===== src/rtl/load_store_unit.sv =====
// Load/store unit: byte/half/word accesses to a word-wide data memory.
// Sub-word stores are read-modify-write; sub-word loads are lane-extracted and extended.
module load_store_unit #(
    parameter int unsigned XLEN   = 32,
    parameter int unsigned AWIDTH = 10
) (
    input  logic              clock,
    input  logic              reset,
    input  logic              req_valid,
    output logic              req_ready,
    input  logic              req_write,
    input  logic [1:0]        req_size,
    input  logic              req_unsigned,
    input  logic [XLEN-1:0]   req_addr,
    input  logic [XLEN-1:0]   req_wdata,
    output logic              rsp_valid,
    output logic [XLEN-1:0]   rsp_rdata,
    output logic              rsp_misaligned,
    output logic              mem_en,
    output logic              mem_wen,
    output logic [AWIDTH-1:0] mem_addr,
    output logic [XLEN-1:0]   mem_wdata,
    input  logic [XLEN-1:0]   mem_rdata
);

    localparam logic [1:0] SZ_BYTE = 2'b00;
    localparam logic [1:0] SZ_HALF = 2'b01;
    localparam logic [1:0] SZ_WORD = 2'b10;

    typedef enum logic [2:0] {
        IDLE = 3'd0,
        RD   = 3'd1,
        CAP  = 3'd2,
        WR   = 3'd3,
        RESP = 3'd4
    } state_t;

    state_t      r_state;
    logic        r_write;
    logic [1:0]  r_size;
    logic        r_unsigned;
    logic [1:0]  r_lane;
    logic [15:0] r_wdata;

    logic            w_misaligned;
    logic [7:0]      w_byte;
    logic [15:0]     w_half;
    logic [XLEN-1:0] w_load;
    logic [XLEN-1:0] w_merged;
    logic            w_unused_addr;

    // Address bits above the memory range are deliberately dropped.
    assign w_unused_addr = ^req_addr[XLEN-1:AWIDTH];

    assign w_misaligned = (req_size == 2'b11)
                       || (req_size == SZ_HALF && req_addr[0])
                       || (req_size == SZ_WORD && req_addr[1:0] != 2'b00);

    assign w_byte = mem_rdata[{r_lane, 3'b000} +: 8];
    assign w_half = mem_rdata[{r_lane[1], 4'b0000} +: 16];

    // Load lane extraction and extension; word loads ignore r_unsigned.
    always_comb begin
        w_load = mem_rdata;
        case (r_size)
            SZ_BYTE: w_load = {{(XLEN-8){~r_unsigned & w_byte[7]}}, w_byte};
            SZ_HALF: w_load = {{(XLEN-16){~r_unsigned & w_half[15]}}, w_half};
            default: w_load = mem_rdata;
        endcase
    end

    // Store merge: overwrite the target lane(s) of the fetched word.
    always_comb begin
        w_merged = mem_rdata;
        if (r_size == SZ_BYTE)
            w_merged[{r_lane, 3'b000} +: 8] = r_wdata[7:0];
        else
            w_merged[{r_lane[1], 4'b0000} +: 16] = r_wdata;
    end

    always_ff @(posedge clock or negedge reset) begin
        if (!reset) begin
            r_state        <= IDLE;
            r_write        <= 1'b0;
            r_size         <= 2'b00;
            r_unsigned     <= 1'b0;
            r_lane         <= 2'b00;
            r_wdata        <= 16'h0;
            req_ready      <= 1'b1;
            rsp_valid      <= 1'b0;
            rsp_rdata      <= '0;
            rsp_misaligned <= 1'b0;
            mem_en         <= 1'b0;
            mem_wen        <= 1'b0;
            mem_addr       <= '0;
            mem_wdata      <= '0;
        end else begin
            rsp_valid      <= 1'b0;
            rsp_misaligned <= 1'b0;
            case (r_state)
                IDLE: begin
                    if (req_valid) begin
                        r_write    <= req_write;
                        r_size     <= req_size;
                        r_unsigned <= req_unsigned;
                        r_lane     <= req_addr[1:0];
                        r_wdata    <= req_wdata[15:0];
                        mem_addr   <= {req_addr[AWIDTH-1:2], 2'b00};
                        req_ready  <= 1'b0;
                        rsp_rdata  <= '0;
                        if (w_misaligned) begin
                            rsp_valid      <= 1'b1;
                            rsp_misaligned <= 1'b1;
                            r_state        <= RESP;
                        end else if (req_write && req_size == SZ_WORD) begin
                            mem_en    <= 1'b1;
                            mem_wen   <= 1'b1;
                            mem_wdata <= req_wdata;
                            r_state   <= WR;
                        end else begin
                            mem_en  <= 1'b1;
                            r_state <= RD;
                        end
                    end
                end
                RD: begin
                    mem_en  <= 1'b0;
                    r_state <= CAP;
                end
                CAP: begin
                    if (!r_write) begin
                        rsp_rdata <= w_load;
                        rsp_valid <= 1'b1;
                        r_state   <= RESP;
                    end else begin
                        mem_en    <= 1'b1;
                        mem_wen   <= 1'b1;
                        mem_wdata <= w_merged;
                        r_state   <= WR;
                    end
                end
                WR: begin
                    mem_en    <= 1'b0;
                    mem_wen   <= 1'b0;
                    mem_wdata <= '0;
                    rsp_valid <= 1'b1;
                    r_state   <= RESP;
                end
                RESP: begin
                    rsp_rdata <= '0;
                    req_ready <= 1'b1;
                    r_state   <= IDLE;
                end
                default: begin
                    req_ready <= 1'b1;
                    mem_en    <= 1'b0;
                    mem_wen   <= 1'b0;
                    mem_wdata <= '0;
                    r_state   <= IDLE;
                end
            endcase
        end
    end

endmodule


===== config.mk =====
export PLATFORM = asap7
export DESIGN_NAME = load_store_unit
export DESIGN_NICKNAME = d
export VERILOG_FILES = /design/src/rtl/load_store_unit.sv
export SDC_FILE = /design/constraint.sdc
export NUM_CORES = 1
export LEC_CHECK = 0
export ABC_AREA = 1
export ABC_CLOCK_PERIOD_IN_PS = 520
export BUFFER_PORTS_ARGS = -buffer_cell BUFx2_ASAP7_75t_R
export CAP_MARGIN = 15
export CORE_UTILIZATION = 55
export CORNER = WC
export DETAILED_ROUTE_END_ITERATION = 10
export PLACE_DENSITY = 0.87
export SLEW_MARGIN = 10
export SYNTH_ARGS = -nofsm -noshare
export SYNTH_HDL_FRONTEND = slang
export SYNTH_SLANG_ARGS = --single-unit

===== constraint.sdc =====
# times in ps, capacitances in fF
create_clock -name clock -period 520 [get_ports clock]
set_clock_uncertainty 15 [all_clocks]
set_input_delay 156 -clock clock [delete_from_list [all_inputs] [get_ports clock]]
set_output_delay 156 -clock clock [all_outputs]
set_load 10 [all_outputs]

===== asap7_excerpts/config.mk =====
# Excerpt of asap7/config.mk
# A value set with ?= is a default, which the design's own settings replace.
export DONT_USE_CELLS          = *x1p*_ASAP7* *xp*_ASAP7*
export DONT_USE_CELLS          += SDF* ICG*
export IO_PLACER_H             ?= M4
export IO_PLACER_V             ?= M5
export MIN_ROUTING_LAYER       ?= M2
export MIN_CLK_ROUTING_LAYER   ?= M4
export MAX_ROUTING_LAYER       ?= M7

===== asap7_excerpts/tech.lef =====
# Excerpt of asap7/lef/asap7_tech_1x_201209.lef
LAYER M1
  TYPE ROUTING ;
  DIRECTION VERTICAL ;
  PITCH 0.036 ;
  WIDTH 0.018 ;
END M1
LAYER M2
  TYPE ROUTING ;
  DIRECTION HORIZONTAL ;
  WIDTH 0.018 ;
  PITCH 0.045 0.036 ;
END M2
LAYER M3
  TYPE ROUTING ;
  DIRECTION VERTICAL ;
  PITCH 0.036 ;
  WIDTH 0.018 ;
END M3
LAYER M4
  TYPE ROUTING ;
  DIRECTION HORIZONTAL ;
  PITCH 0.048 ;
  WIDTH 0.024 ;
END M4
LAYER M5
  TYPE ROUTING ;
  DIRECTION VERTICAL ;
  PITCH 0.048 ;
  WIDTH 0.024 ;
END M5
LAYER M6
  TYPE ROUTING ;
  DIRECTION HORIZONTAL ;
  PITCH 0.064 ;
  WIDTH 0.032 ;
END M6
LAYER M7
  TYPE ROUTING ;
  DIRECTION VERTICAL ;
  PITCH 0.064 ;
  WIDTH 0.032 ;
  TYPE ROUTING ;
  DIRECTION VERTICAL ;
END M7
# Excerpt of asap7/lef/asap7sc7p5t_28_R_1x_220121a.lef
SITE asap7sc7p5t
  CLASS CORE ;
  SIZE 0.054 BY 0.270 ;
END asap7sc7p5t

===== asap7_excerpts/setRC.tcl =====
# Excerpt of asap7/setRC.tcl
# kohm/um and fF/um, for estimates until the routed wires are extracted.
set_layer_rc -layer M2 -resistance 4.62311E-02 -capacitance 1.84542E-01
set_layer_rc -layer M3 -resistance 3.63251E-02 -capacitance 1.53955E-01
set_layer_rc -layer M4 -resistance 2.03083E-02 -capacitance 1.89434E-01
set_layer_rc -layer M5 -resistance 1.93005E-02 -capacitance 1.71593E-01
set_layer_rc -layer M6 -resistance 1.18619E-02 -capacitance 1.76146E-01
set_layer_rc -layer M7 -resistance 1.25311E-02 -capacitance 1.47030E-01
set_wire_rc -signal -resistance 3.23151E-02 -capacitance 1.73323E-01
set_wire_rc -clock -resistance 5.13971E-02 -capacitance 1.44549E-01

===== asap7_excerpts/cells.lib =====
/* An excerpt, not the whole library; the values are those that the flow read. Cells: for some kinds
   of gate, the type with the most instances after synthesis of run 1. Some cells of the worst setup
   path after layout of run 1 are included. Delay tables are given for some arcs of that path, cut
   to the rows and columns near its slews and loads. All files have the units and conditions of the
   first. Other cells, attributes and tables are omitted. */
/* asap7/lib/NLDM/asap7sc7p5t_AO_RVT_SS_nldm_211120.lib.gz */
library (asap7sc7p5t_AO_RVT_SS_nldm_211120) {
  delay_model : table_lookup;
  capacitive_load_unit (1,ff);
  leakage_power_unit : "1pW";
  time_unit : "1ps";
  voltage_unit : "1V";
  input_threshold_pct_fall : 50;
  input_threshold_pct_rise : 50;
  nom_temperature : 100;
  nom_voltage : 0.63;
  output_threshold_pct_fall : 50;
  output_threshold_pct_rise : 50;
  slew_lower_threshold_pct_fall : 10;
  slew_lower_threshold_pct_rise : 10;
  slew_upper_threshold_pct_fall : 90;
  slew_upper_threshold_pct_rise : 90;
  operating_conditions (PVT_0P63V_100C) {
    process : 1;
    temperature : 100;
    voltage : 0.63;
  }
  lu_table_template (delay_template_7x7_x1) {
    variable_1 : input_net_transition;
    variable_2 : total_output_net_capacitance;
  }
  cell (AOI21x1_ASAP7_75t_R) {
    area : 0.11664;
    pin (Y) {
      direction : output;
      function : "(!A1 * !B) + (!A2 * !B)";
      timing () {
        related_pin : "A2";
        timing_sense : negative_unate;
        timing_type : combinational;
        cell_fall (delay_template_7x7_x1) {
          index_1 ("20, 40");
          index_2 ("1.44, 2.88");
          values ( \
            "18.0327, 24.4116", \
            "22.541, 29.6529" \
          );
        }
      }
    }
    pin (A1) {
      direction : input;
      capacitance : 1.02945;
      rise_capacitance : 1.02081;
      fall_capacitance : 1.02945;
    }
    pin (A2) {
      direction : input;
      capacitance : 0.885352;
      rise_capacitance : 0.885352;
      fall_capacitance : 0.883103;
    }
    pin (B) {
      direction : input;
      capacitance : 1.06635;
      rise_capacitance : 1.06635;
      fall_capacitance : 1.06424;
    }
  }
}
/* asap7/lib/NLDM/asap7sc7p5t_INVBUF_RVT_SS_nldm_220122.lib.gz */
library (asap7sc7p5t_INVBUF_RVT_SS_nldm_211120) {
  lu_table_template (delay_template_7x7_x1) {
    variable_1 : input_net_transition;
    variable_2 : total_output_net_capacitance;
  }
  cell (BUFx6f_ASAP7_75t_R) {
    area : 0.1458;
    pin (Y) {
      direction : output;
      function : "A";
      timing () {
        related_pin : "A";
        timing_sense : positive_unate;
        timing_type : combinational;
        cell_fall (delay_template_7x7_x1) {
          index_1 ("40, 80");
          index_2 ("23.04, 46.08, 92.16");
          values ( \
            "54.6717, 73.7153, 111.175", \
            "65.6246, 84.6795, 122.125" \
          );
        }
      }
    }
    pin (A) {
      direction : input;
      capacitance : 1.11924;
      rise_capacitance : 1.11924;
      fall_capacitance : 1.11802;
    }
  }
  cell (INVx1_ASAP7_75t_R) {
    area : 0.04374;
    leakage_power () {
      value : 707.158;
    }
    pin (Y) {
      direction : output;
      function : "!A";
    }
    pin (A) {
      direction : input;
      capacitance : 0.578766;
      rise_capacitance : 0.578766;
      fall_capacitance : 0.578112;
    }
  }
}
/* asap7/lib/NLDM/asap7sc7p5t_OA_RVT_SS_nldm_211120.lib.gz */
library (asap7sc7p5t_OA_RVT_SS_nldm_211120) {
  lu_table_template (delay_template_7x7_x1) {
    variable_1 : input_net_transition;
    variable_2 : total_output_net_capacitance;
  }
  cell (OAI21x1_ASAP7_75t_R) {
    area : 0.11664;
    leakage_power () {
      value : 1909.21;
    }
    pin (Y) {
      direction : output;
      function : "(!A1 * !A2) + (!B)";
      timing () {
        related_pin : "A1";
        timing_sense : negative_unate;
        timing_type : combinational;
        cell_rise (delay_template_7x7_x1) {
          index_1 ("20, 40, 80, 160");
          index_2 ("0.72, 1.44, 2.88");
          values ( \
            "19.5484, 24.2141, 33.5061", \
            "24.8917, 30.4295, 39.6214", \
            "31.8561, 39.0261, 51.4414", \
            "40.9658, 50.5657, 66.8712" \
          );
        }
      }
      timing () {
        related_pin : "A2";
        timing_sense : negative_unate;
        timing_type : combinational;
        cell_rise (delay_template_7x7_x1) {
          index_1 ("20, 40, 80");
          index_2 ("0.72, 1.44, 2.88");
          values ( \
            "18.913, 23.5581, 32.7193", \
            "23.016, 28.2691, 37.8724", \
            "28.5238, 35.1494, 46.5346" \
          );
        }
      }
    }
    pin (A1) {
      direction : input;
      capacitance : 1.02824;
      rise_capacitance : 1.02824;
      fall_capacitance : 1.01848;
    }
    pin (A2) {
      direction : input;
      capacitance : 0.874367;
      rise_capacitance : 0.874367;
      fall_capacitance : 0.872499;
    }
    pin (B) {
      direction : input;
      capacitance : 1.16756;
      rise_capacitance : 1.16664;
      fall_capacitance : 1.16756;
    }
  }
}
/* asap7/lib/NLDM/asap7sc7p5t_SEQ_RVT_SS_nldm_220123.lib */
library (asap7sc7p5t_SEQ_RVT_SS_nldm_220123) {
  lu_table_template (delay_template_7x7) {
    variable_1 : input_net_transition;
    variable_2 : total_output_net_capacitance;
  }
  cell (DFFASRHQNx1_ASAP7_75t_R) {
    area : 0.37908;
    leakage_power () {
      value : 4004.39;
    }
    pin (QN) {
      direction : output;
      function : "IQN";
      timing () {
        related_pin : "CLK";
        timing_sense : non_unate;
        timing_type : rising_edge;
        cell_fall (delay_template_7x7) {
          index_1 ("40, 80, 160");
          index_2 ("2.88, 5.76");
          values ( \
            "116.347, 136.878", \
            "127.4, 147.952", \
            "143.06, 163.615" \
          );
        }
      }
    }
    pin (CLK) {
      direction : input;
      capacitance : 0.433982;
      rise_capacitance : 0.433982;
      fall_capacitance : 0.433396;
    }
    pin (D) {
      direction : input;
      capacitance : 0.527811;
      rise_capacitance : 0.527811;
      fall_capacitance : 0.521693;
    }
    pin (RESETN) {
      direction : input;
      capacitance : 0.704025;
      rise_capacitance : 0.704025;
      fall_capacitance : 0.701066;
    }
    pin (SETN) {
      direction : input;
      capacitance : 1.02641;
      rise_capacitance : 1.02641;
      fall_capacitance : 1.0259;
    }
    ff (IQN,IQNN) {
      clear : "!SETN";
      clocked_on : "CLK";
      next_state : "!D";
      preset : "!RESETN";
    }
  }
}
/* asap7/lib/NLDM/asap7sc7p5t_SIMPLE_RVT_SS_nldm_211120.lib.gz */
library (asap7sc7p5t_SIMPLE_RVT_SS_nldm_211120) {
  lu_table_template (delay_template_7x7_x1) {
    variable_1 : input_net_transition;
    variable_2 : total_output_net_capacitance;
  }
  cell (NAND2x1_ASAP7_75t_R) {
    area : 0.08748;
    pin (Y) {
      direction : output;
      function : "(!A) + (!B)";
      timing () {
        related_pin : "A";
        timing_sense : negative_unate;
        timing_type : combinational;
        cell_rise (delay_template_7x7_x1) {
          index_1 ("80, 160, 320");
          index_2 ("5.76, 11.52");
          values ( \
            "75.6876, 112.783", \
            "102.907, 143.096", \
            "140.586, 195.538" \
          );
        }
      }
    }
    pin (A) {
      direction : input;
      capacitance : 0.924899;
      rise_capacitance : 0.924899;
      fall_capacitance : 0.89242;
    }
    pin (B) {
      direction : input;
      capacitance : 0.924444;
      rise_capacitance : 0.924352;
      fall_capacitance : 0.924444;
    }
  }
  cell (NOR2x1_ASAP7_75t_R) {
    area : 0.08748;
    pin (Y) {
      direction : output;
      function : "(!A * !B)";
      timing () {
        related_pin : "B";
        timing_sense : negative_unate;
        timing_type : combinational;
        cell_fall (delay_template_7x7_x1) {
          index_1 ("40, 80, 160");
          index_2 ("0.72, 1.44");
          values ( \
            "20.5977, 25.8017", \
            "27.8939, 35.2207", \
            "38.4387, 48.4326" \
          );
        }
      }
    }
    pin (A) {
      direction : input;
      capacitance : 0.940205;
      rise_capacitance : 0.913092;
      fall_capacitance : 0.940205;
    }
    pin (B) {
      direction : input;
      capacitance : 0.955654;
      rise_capacitance : 0.955654;
      fall_capacitance : 0.953931;
    }
  }
}

# Word level (Yosys, flattened, before mapping)
# Cells that the tools add are included.
[word_totals]
register_bits = 102
in_bits = 103
word_cells = 89
[op_classes]
add_sub_neg = 2
eq_ne = 13
shift = 6
n_mux = 32
n_bitwise = 6
n_reduce_logical = 16
[op_table]
columns = ["cell", "count"]
rows = [
  ["two-way mux 32 bit", 7],
  ["one-hot mux 32 bit (3 select lines)", 2],
  ["bitwise mux 32 bit", 2],
  ["one-hot mux 32 bit (2 select lines)", 1],
  ["variable shift 16 x 7 -> 32 bit (first input constant)", 1],
  ["variable shift 8 x 7 -> 32 bit (first input constant)", 1],
  ["indexed part select 16 x 7 -> 32 bit", 1],
  ["indexed part select 32 x 6 -> 16 bit", 1],
  ["indexed part select 32 x 6 -> 8 bit", 1],
  ["indexed part select 8 x 7 -> 32 bit", 1],
  ["negator 5 -> 7 bit", 2],
  ["one-hot mux 3 bit (4 select lines)", 1],
  ["two-way mux 1 bit", 11],
  ["inequality test 2 bit (second input constant)", 5],
  ["two-way mux 3 bit", 3],
  ["one-hot mux 1 bit (3 select lines)", 3],
  ["== test 3 x 2 -> 1 bit (second input constant)", 2],
  ["AND reduction 5 bit", 1],
  ["== test 2 x 1 -> 1 bit (second input constant)", 2],
  ["== test 2 bit (second input constant)", 2],
  ["NOT 1 bit", 4],
  ["AND reduction 2 bit", 2],
  ["AND reduction 4 bit", 1],
  ["== test 3 x 1 -> 1 bit (second input constant)", 1],
  ["13 further kinds", 17],
]

# Logic depth before layout (Yosys ltp)
# Gate-level depths: netlist of run 1.
[logic_depth]
depth_word = 7
depth_mapped = 9
ltp_nobuf = 7

# Worst setup path after synthesis of run 1
# OpenSTA, ideal clock, no wires.
[synth_path]
path_type = "input port to flip-flop"
start = "input port req_valid"
end = "register mem_wen"
setup_ps = 39.2
arrival_ps = 393.4
required_time_ps = 465.8
path_slack_ps = 72.4
path_stages = 7
n_path_buf = 2
path_cell_list = "BUFx2 -> NOR3x1 -> NOR2x2 -> NAND2x2 -> BUFx6f -> OAI21x1 -> OAI21x1"
[synth_via]
elab_chain_cells = 2
[synth_lines]
columns = ["item", "line", "source"]
rows = [
  ["start, declared", "9", "input logic req_valid,"],
  ["inequality test 2 bit (no source line)", "--", ""],
  ["AND reduction 5 bit (no source line)", "--", ""],
  ["end signal, assigned", "94", "mem_wen <= 1'b0;"],
  ["end signal, assigned", "117", "mem_wen <= 1'b1;"],
  ["end signal, assigned", "137", "mem_wen <= 1'b1;"],
  ["end, declared", "20", "output logic mem_wen,"],
]
# Every way passes these cells.
# A chain may end at the register's enable or synchronous reset.

# Final worst setup path of run 1
[layout_path]
start = "register r_lane[1]"
end = "register mem_wdata[15]"
[layout_via]
elab_chain_cells = 6
word_cells_on_any_way = 11
classes_between = "2 x add/sub; 4 x shift; 5 x mux"
[layout_lines]
columns = ["item", "line", "source"]
rows = [
  ["start, declared", "42", "logic [1:0] r_lane;"],
  ["start signal, assigned", "106", "r_lane <= req_addr[1:0];"],
  ["negator 5 -> 7 bit (on tied branches)", "78, 76", ""],
  ["indexed part select 16 x 7 -> 32 bit, or another cell as far along", "78", "w_merged[{r_lane[1], 4'b0000} +: 16] = r_wdata;"],
  ["bitwise mux 32 bit (on tied branches)", "78, 76", ""],
  ["two-way mux 32 bit *", "75", "if (r_size == SZ_BYTE)"],
  ["two-way mux 32 bit *", "131", "if (!r_write) begin"],
  ["one-hot mux 32 bit (3 select lines) *", "100", "case (r_state)"],
  ["end signal, assigned", "118", "mem_wdata <= req_wdata;"],
  ["end signal, assigned", "138", "mem_wdata <= w_merged;"],
  ["end, declared", "22", "output logic [XLEN-1:0] mem_wdata,"],
]
# Mark *: on every way between the ends. The rest lies on a longest branch, timed or not. The select of a mux whose other input is x is not followed.

# Use of the excerpt's cells after synthesis of run 1
[synth_cell_usage]
columns = ["cell", "count", "area_um2"]
rows = [
  ["OAI21x1", 160, 18.662],
  ["INVx1", 131, 5.730],
  ["DFFASRHQNx1", 102, 38.666],
  ["NAND2x1", 68, 5.949],
  ["AOI21x1", 63, 7.348],
  ["NOR2x1", 39, 3.412],
  ["BUFx6f", 5, 0.729],
  ["other types (21)", 281, 27.571],
  ["total", 849, 108.067],
]

# Slew, load and delay along the final worst setup path of run 1
# Extracted parasitics: loads include the wires, and delays are computed at the effective capacitance, not at the whole load.
[layout_path_start]
path_type = "flip-flop to flip-flop"
launch_clk_at_ps = 97.9
[layout_arcs]
columns = ["cell", "arc", "edge_in_out", "input_wire_delay_ps", "in_slew_ps", "load_fF", "cell_delay_ps"]
rows = [
  ["DFFASRHQNx1", "CLK->QN", "rise->fall", 0.0, 42.5, 4.13, 125.7],
  ["BUFx6f", "A->Y", "fall->fall", 0.4, 74.7, 47.80, 70.1],
  ["NAND2x1", "A->Y", "fall->rise", 29.9, 133.6, 8.44, 111.7],
  ["NOR2x1", "B->Y", "rise->fall", 1.4, 153.0, 1.14, 43.1],
  ["OAI21x1", "A1->Y", "fall->rise", 0.1, 44.1, 1.07, 28.4],
  ["AOI21x1", "A2->Y", "rise->fall", 0.1, 33.9, 1.70, 22.3],
  ["OAI21x1", "A2->Y", "fall->rise", 0.3, 44.9, 0.66, 23.2],
]
[layout_capture]
arrival_ps = 554.7
required_time_ps = 571.4
path_slack_ps = 16.7

==> flow_summary.toml, run 1 <==
[status]
status = "finished, final reports clean"

[sta]
hold_viol = 0
tightestPinTransition_ps = 211
fin_crit_ps = 503
timing.hold.ws_ps = 66.5
slew_headroom_pct = 34.1
timing.final.crit_share_pct = 96.8
setup_ws_ps = 16.7
max_freq_mhz = 1990
slew_violations = 0
setup_tns_ps = 0
setup_violations = 0
rsz0062_at_grt = "no"

[floorplanning]
core_um2 = 193
die-area_um2 = 257
rows = 51
die_h_um = 16.0
ios = 182
start_util_pct = 56.1
die_x_um = 16.0

[min_path]
holdCritPathClass = "in2async"

[cts]
post-cts-setup-buffers = 0
cts_tree = "built"
clock_path_buffers = 2
clk_latency_ps = 99
clk_pin_slew_ps = 44
cts_resized = 0
ctsHoldBuffers = 0
cts_buffers = 9
cts-root-buf = "BUFx4"
cts.sinks = 102
htreeDepth = 3

[synth]
synth-seq-cells = 102
synth_top_area_share_pct = 35.8
syn_area_um2 = 108
ys.flop_type = "DFFASRHQNx1"
synth_most_common_cell = "OAI21x1"
netlist_instances = 849
synth_area_leader_cell = "DFFASRHQNx1"
synthArstFlopShare_pct = 100
synth_cell_types = 28
yosys_warnings = 1
yosysSeqAreaShare_pct = 35.8
synth_commonest_cells = "OAI21x1 (160), INVx1 (131), DFFASRHQNx1 (102), AO21x1 (72), NAND2x1 (68)"
synth.area.top_cells = "DFFASRHQNx1 (36%), OAI21x1 (17%), AOI21x1 (6.8%)"
synth.avg_cell_area_um2 = 0.127

[placed_design]
finalWeightedCongestion = 0.618
dpl.hpwl_mm = 2.01
io_buffers = 157
dp_slack_ps = 40.9

[drt]
antenna_left = 0
wl_m4_um = 341
vias = 8448
wirelength_mm = 2.51
first_pass_iters = 4
viasPerCell = 7.05
drcViolationCount = 0
drt-initial-drc-count = 218
route.m3.wl_mm = 1.24
m2_length_um = 808
routedWlPerCell_um = 2.10
highest_layer = "M5"

[setup_path]
crit_arrival_ps = 555
cp-start-kind = "register"
path_class = "reg2reg"
critPathRequiredTime_ps = 571
worstPathMaxFanout = 50
endpoint_kind = "register"

[grt]
overflow = 0
grt_pass1_wl_mm = 3.99
grt_usage_pct = 12.1
grt_max_degree = 51
grt_pass1_vias = 7784

[power]
pwr_density_cell_nw_per_um2 = 11500
power_leakage_nw = 1230
vdd_drop_max_mv = 4.93

[cells_and_area]
nets = 1195
post-route-util_pct = 65.9
drive_gt1_share_pct = 27.1
n_antenna_cell = 0
fillers = 1000
syn_to_final_growth_pct = 17.4

[job]
cap_violations = 0
cells by family (layout without fill, tap and decap cells):
family          after synthesis  in the layout  synth area share [%]
other cells                   2            104                0.0809
simple gates                192            192                  16.6
compound gates              358            358                  37.4
buf+inv                     195            341                  10.2
flops                       102            102                  35.8
cells in the final DEF, fill, tap and decap left out, drive strengths merged, types with 3 or more instances in the layout:
cell	Yosys	final
BUF	62	204
OAI21	160	160
INV	133	137
DFFASRHQN	102	102
TIEHI	1	102
AO21	72	72
NAND2	71	71
AOI21	63	63
AND2	57	57
NOR2	43	43
AO22	20	20
OA21	17	17
OAI22	15	15
AND3	14	14
AOI22	8	8
OR3	3	3
critical path, cell delays in order, from the launching register on:
cell and delay (ps):
DFFASRHQNx1 126, BUFx6f 70, NAND2x1 112, NOR2x1 43, OAI21x1 28, AOI21x1 22
OAI21x1 23
layer usage:
| metal | vias to the layer above | global-route usage, % |
|---|---|---|
| M1 | 3159 | - |
| M2 | 4529 | 27.0 |
| M3 | 657 | 24.0 |
| M4 | 103 | 3.75 |
| M5 | 0 | 4.36 |
| M6 | 0 | 0 |
| M7 | - | 0 |
flip-flops by register name, indices dropped and copies added (netlist names):
signal,cells
r_size,2
rsp_rdata,32
r_lane,2
r_wdata,16
mem_wen,1
r_unsigned,1
rsp_misaligned,1
req_ready,1
mem_wdata,32
mem_en,1
r_write,1
r_state,3
rsp_valid,1
mem_addr,8
where the power goes:
part	switching, W	internal [W]	total (W)
Sequential	0.0000398	0.000258	0.000298
Combinational	0.000725	0.000332	0.00106
Clock	0.0000616	0.0000428	0.000104
Total	0.000826	0.000632	0.00146
per-stage QoR:
stage	cells	total power, W	cell area [um^2]
after floorplan	951	0.00122	113
after global placement	1183	0.00135	125
after detailed placement	1183	0.00136	125
after CTS	1199	0.00146	127
after global routing	1199	0.00151	127
final	1199	0.00146	127
final cells by class:
cell class	count	area [um^2]	area share, %
well taps	102	2.97	2.34
repair buffers	192	14.8	11.6
inverters	133	5.88	4.63
clock buffers	12	1.44	1.14
multi-input cells	550	58.3	45.9
tie cells	104	4.55	3.58
flip-flops and latches	102	38.7	30.5
clock inverters	4	0.350	0.276
final timing paths:
kind	depth (start not counted)	from	slack [ps]	to
hold / removal	1	reset	67	mem_addr[5]$_DFFE_PN0P_
setup / recovery	6	r_lane[1]$_DFFE_PN0P_	17	mem_wdata[15]$_DFFE_PN0P_
setup reg to reg	6	r_lane[1]$_DFFE_PN0P_	17	mem_wdata[15]$_DFFE_PN0P_
max in group asynchronous	2	reset	289	mem_wdata[9]$_DFFE_PN0P_
min in group clock	1	rsp_rdata[5]$_DFFE_PN0P_	67	rsp_rdata[5]$_DFFE_PN0P_
hold reg to reg	1	rsp_rdata[5]$_DFFE_PN0P_	67	rsp_rdata[5]$_DFFE_PN0P_
Power figures use the tool's default switching activity.
==> run 2: changes to the inputs <==
--- a/config.mk
+++ b/config.mk
@@ -7,11 +7,11 @@
 export LEC_CHECK = 0
 export ABC_AREA = 1
-export ABC_CLOCK_PERIOD_IN_PS = 520
+export ABC_CLOCK_PERIOD_IN_PS = 460
 export BUFFER_PORTS_ARGS = -buffer_cell BUFx2_ASAP7_75t_R
 export CAP_MARGIN = 15
-export CORE_UTILIZATION = 55
+export CORE_UTILIZATION = 51
 export CORNER = WC
 export DETAILED_ROUTE_END_ITERATION = 10
-export PLACE_DENSITY = 0.87
+export PLACE_DENSITY = 0.85
 export SLEW_MARGIN = 10
 export SYNTH_ARGS = -nofsm -noshare
==> constraint.sdc (replaced) <==
# times in ps, capacitances in fF
create_clock -name clock -period 460 [get_ports clock]
set_clock_uncertainty 15 [all_clocks]
set_input_delay 138 -clock clock [delete_from_list [all_inputs] [get_ports clock]]
set_output_delay 138 -clock clock [all_outputs]
set_load 0.5 [all_outputs]
==> flow_summary.toml, run 2 (synthesis results as in run 1) <==
[status]
status = "finished, final reports clean"

[drt]
antenna_left = 0
m2_length_um = 880
routedWlPerCell_um = 2.13
wirelength_mm = 2.58
vias = 8489
viasPerCell = 7.00
drcViolationCount = 0
drt-initial-drc-count = 181
wl_m4_um = 307
first_pass_iters = 4
route.m3.wl_mm = 1.29

[floorplanning]
die-area_um2 = 274
die_h_um = 16.6
ios = 182
rows = 53
start_util_pct = 52.0
core_um2 = 208
die_x_um = 16.6

[sta]
slew_headroom_pct = 38.1
slew_violations = 0
tightestPinTransition_ps = 198
rsz0062_at_grt = "no"
timing.hold.ws_ps = 27.9
fin_crit_ps = 447
max_freq_mhz = 2240
setup_violations = 0
hold_viol = 0
timing.final.crit_share_pct = 97.2

[setup_path]
reg2reg_slack_ps = 13
cp-start-kind = "register"
r2r_start = "r_lane[1]$_DFFE_PN0P_"
startpoint = "r_lane[1]$_DFFE_PN0P_"
crit_arrival_ps = 501
critPathRequiredTime_ps = 513
crit_chain = "BUFx3, NOR2x1, OAI21x1, NAND3x2, AOI21x1, OAI21x1"
crit_buf_inv = 1
rr_endpoint = "rsp_rdata[31]$_DFFE_PN0P_"
max_stage_delay_ps = 123
path_class = "reg2reg"
endpoint_kind = "register"
ff2ff_path_depth = 6
crit_family = "flip-flops"
worstPathMaxFanout = 16
cp_slowest_cell = "DFFASRHQNx1"
path_common_cell = "OAI21x1"

[cells_and_area]
mostFrequentLayoutCell = "BUFx2"
syn_to_final_growth_pct = 18.8
drive_gt1_share_pct = 28.0
nets = 1207
n_antenna_cell = 0
layout_common_cells = "BUFx2 (179), OAI21x1 (160), INVx1 (128), DFFASRHQNx1 (102), TIEHIx1 (102)"
reg_top3 = "mem_wdata x32, rsp_rdata x32, r_wdata x16"

[power]
vdd_drop_max_mv = 3.87
power_leakage_nw = 1260
pwr_density_cell_nw_per_um2 = 11400
finalPower_w = 0.00146

[cts]
post-cts-setup-buffers = 0
htreeDepth = 3
clock_path_buffers = 2
cts-root-buf = "BUFx4"
cts_buffers = 9
cts.sinks = 102
ctsHoldBuffers = 0
cts_tree = "built"
clk_pin_slew_ps = 43
clk_latency_ps = 99

[grt]
grt_usage_pct = 11.4
grt_max_degree = 44
grt_pass1_wl_mm = 4.03
overflow = 0
grt_pass1_vias = 7832

[placed_design]
io_buffers = 157
dpl.hpwl_mm = 2.10
finalWeightedCongestion = 0.593

[job]
cap_violations = 0

[min_path]
holdCritPathClass = "in2async"
==> run 2: changes by cell type in the layout (fill, tap and decap cells not counted), moves of 2 or more <==
cell	before	now
BUFx2	172	179
BUFx3	9	6
BUFx8	3	1
BUFx6f	6	15
==> run 2: stage by stage <==
stage                     setup WS (ps)  utilization [%]  TNS, ps  instances  instance area, um^2
after floorplan                    19.8                -        0        951                  113
after global placement            -3.46             60.9    -22.6       1199                  127
after detailed placement          -9.88             60.9    -60.4       1199                  127
after CTS                          14.1             61.7        0       1213                  128
after global routing               5.43             61.7        0       1213                  128
final                              12.9             61.7        0       1213                  128
==> run 2: layout make-up <==
class	instances	area (um^2)
well taps	106	3.09
clock inverters	3	0.233
fillers	1137	79.5
repair buffers	204	16.2
inverters	133	5.89
multi-input cells	550	58.4
flip-flops and latches	102	38.7
clock buffers	11	1.30
tie cells	104	4.55
==> run 2: worst max path at each step <==
| stage | to | slack (ps) | cells past startpoint |
|---|---|---|---|
| 2_1_floorplan | mem_wen$_DFFE_PN0P_ | 20 | 7 |
| 3_3_place_gp | mem_wdata[16]$_DFFE_PN0P_ | -3 | 6 |
| 3_5_place_dp | mem_wdata[23]$_DFFE_PN0P_ | -10 | 6 |
| 4_1_cts | mem_wdata[23]$_DFFE_PN0P_ | 14 | 6 |
| 5_1_grt | rsp_rdata[31]$_DFFE_PN0P_ | 5 | 7 |
| 6_report | rsp_rdata[31]$_DFFE_PN0P_ | 13 | 6 |
==> run 2: repair_timing <==
item,CTS,global route
setup endpoints to repair,8,6
gates resized for setup,2,2
hold endpoints to repair,0,0
==> run 2: routing by layer <==
metal  share of wire (%)  up-vias  GRT usage, %
M7                     0        -             0
M4                    12      102          3.84
M3                    50      601          23.2
M1                     -     3181             -
M2                    34     4605          25.4
M6                     0        0             0
M5                   4.3        0          3.42
==> run 2: power breakdown <==
group	switching, W	internal [W]	total [W]
Combinational	0.000624	0.000390	0.00102
Clock	0.0000674	0.0000429	0.000110
Sequential	0.0000434	0.000291	0.000335
Total	0.000735	0.000724	0.00146
==> run 3: changes to the inputs <==
Settings changed: RECOVER_POWER set to 25.
==> flow_summary.toml, run 3 (synthesis results as in run 1) <==
[cells_and_area]
post-route-util_pct = 61.7
final_area_um2 = 128
mostFrequentLayoutCell = "BUFx2"
layout_common_cells = "BUFx2 (182), OAI21x1 (160), INVx1 (128), DFFASRHQNx1 (102), TIEHIx1 (102)"
multiInputGateArea_um2 = 58.4
nets = 1207
fin_cells = 1213
syn_to_final_growth_pct = 18.6
n_antenna_cell = 0
fillers = 1138
drive_gt1_share_pct = 28.0
reg_top3 = "mem_wdata x32, rsp_rdata x32, r_wdata x16"
regArea_um2 = 38.7

[setup_path]
cp-start-kind = "register"
path_common_cell = "OAI21x1"
max_stage_delay_ps = 123
crit_chain = "BUFx3, NOR2x1, OAI21x1, NAND3x2, AOI21x1, OAI21x1"
cp_slowest_cell = "DFFASRHQNx1"
crit_arrival_ps = 496
worstPathMaxFanout = 16
endpoint_kind = "register"
critPathRequiredTime_ps = 513
path_class = "reg2reg"

[power]
combPwrFrac_pct = 69.5
seqPwrFrac_pct = 22.9
pwr_density_cell_nw_per_um2 = 11400
clkPwrFrac_pct = 7.6
vdd_drop_max_mv = 3.86
power_leakage_nw = 1260
switching_share_pct = 50.4
p_int_w = 0.000724
p_switching_w = 0.000736

[floorplanning]
die_x_um = 16.6
start_util_pct = 52.0
die_h_um = 16.6
core_um2 = 208
die-area_um2 = 274
ios = 182
rows = 53

[drt]
vias = 8485
first_pass_iters = 4
drt-initial-drc-count = 181
antenna_left = 0
wirelength_mm = 2.59
drcViolationCount = 0
viasPerCell = 7.00
routedWlPerCell_um = 2.13

[min_path]
holdCritPathClass = "in2async"

[placed_design]
finalWeightedCongestion = 0.593
placed_cell_area_um2 = 127
post-place-cells = 1199
dp_slack_ps = -9.88
io_buffers = 157
dpl.hpwl_mm = 2.10

[grt]
grt_max_degree = 44
overflow = 0
grt_pass1_wl_mm = 4.03
grt_pass1_vias = 7832
grt_usage_pct = 11.4

[cts]
clk_latency_ps = 99
htreeDepth = 3
post-cts-setup-buffers = 0
cts_tree = "built"
clk_pin_slew_ps = 43
cts_buffers = 9
cts-root-buf = "BUFx4"
clock_path_buffers = 2
cts.sinks = 102

[sta]
max_freq_mhz = 2260
slew_headroom_pct = 6.82
setup_ws_ps = 17.3
timing.final.crit_share_pct = 96.2
setup_violations = 0
setup_tns_ps = 0
rsz0062_at_grt = "no"
fin_crit_ps = 443
hold_viol = 0
tightestPinTransition_ps = 298
slew_violations = 0

[status]
status = "finished, final reports clean"

[job]
cap_violations = 0
## run 3: changes by cell type in the layout (fill, tap and decap cells not counted)
cell    previous run  this run
BUFx6f            15        13
BUFx4             10         9
BUFx2            179       182
## run 3: final cells by class
type / count / area share [%]
multi-input cells: 550 / 45.6
flip-flops and latches: 102 / 30.2
repair buffers: 204 / 12.5
inverters: 133 / 4.60
tie cells: 104 / 3.55
well taps: 106 / 2.41
clock buffers: 11 / 1.01
clock inverters: 3 / 0.182
## run 3: metrics by stage
stage	hold WS [ps]	total power (W)
2_1_floorplan	64.3	0.00117
3_3_place_gp	66.2	0.00134
3_5_place_dp	66.6	0.00135
4_1_cts	25.0	0.00146
5_1_grt	29.3	0.00152
6_report	33.5	0.00146
## run 3: power by group through the flow
stage / logic (W) / registers (W) / clock network, W
floorplan: 0.000837 / 0.000332 / 0
global placement: 0.000999 / 0.000338 / 0
detailed placement: 0.00101 / 0.000340 / 0
CTS: 0.00101 / 0.000335 / 0.000111
global route: 0.00106 / 0.000339 / 0.000117
finish: 0.00102 / 0.000335 / 0.000110
## run 3: what timing repair did
action | 4_1_cts | 5_1_grt
setup endpoints to repair | 8 | 6
hold buffers | 0 | 0
gates resized for setup | 2 | 2
## run 3: path summary, 6_finish.rpt
kind,from,endpoint,slack [ps],depth (start not counted)
hold / removal,reset,rsp_rdata[5]$_DFFE_PN0P_,33,1
max in group asynchronous,reset,mem_wdata[23]$_DFFE_PN0P_,175,2
setup reg to reg,r_lane[1]$_DFFE_PN0P_,rsp_rdata[31]$_DFFE_PN0P_,17,6
hold reg to reg,rsp_rdata[5]$_DFFE_PN0P_,rsp_rdata[5]$_DFFE_PN0P_,66,1
min in group clock,req_unsigned,r_unsigned$_DFFE_PN0P_,53,2
setup / recovery,r_lane[1]$_DFFE_PN0P_,rsp_rdata[31]$_DFFE_PN0P_,17,6
## run 3: critical path, delay by kind of cell (launching register included)
kind	cells	cell delay, ps
DFF	1	123
buffers and inverters	1	58
and+or+nand+nor	2	119
AOI/OAI and AO/OA	3	93
## run 3: per-layer routing
| layer | vias to the layer above | wire length [um] | track usage, % |
|---|---|---|---|
| M7 | - | 0 | 0 |
| M6 | 0 | 0 | 0 |
| M5 | 0 | 109 | 3.42 |
| M4 | 97 | 315 | 3.84 |
| M3 | 600 | 1300 | 23.2 |
| M2 | 4607 | 867 | 25.4 |
| M1 | 3181 | - | - |
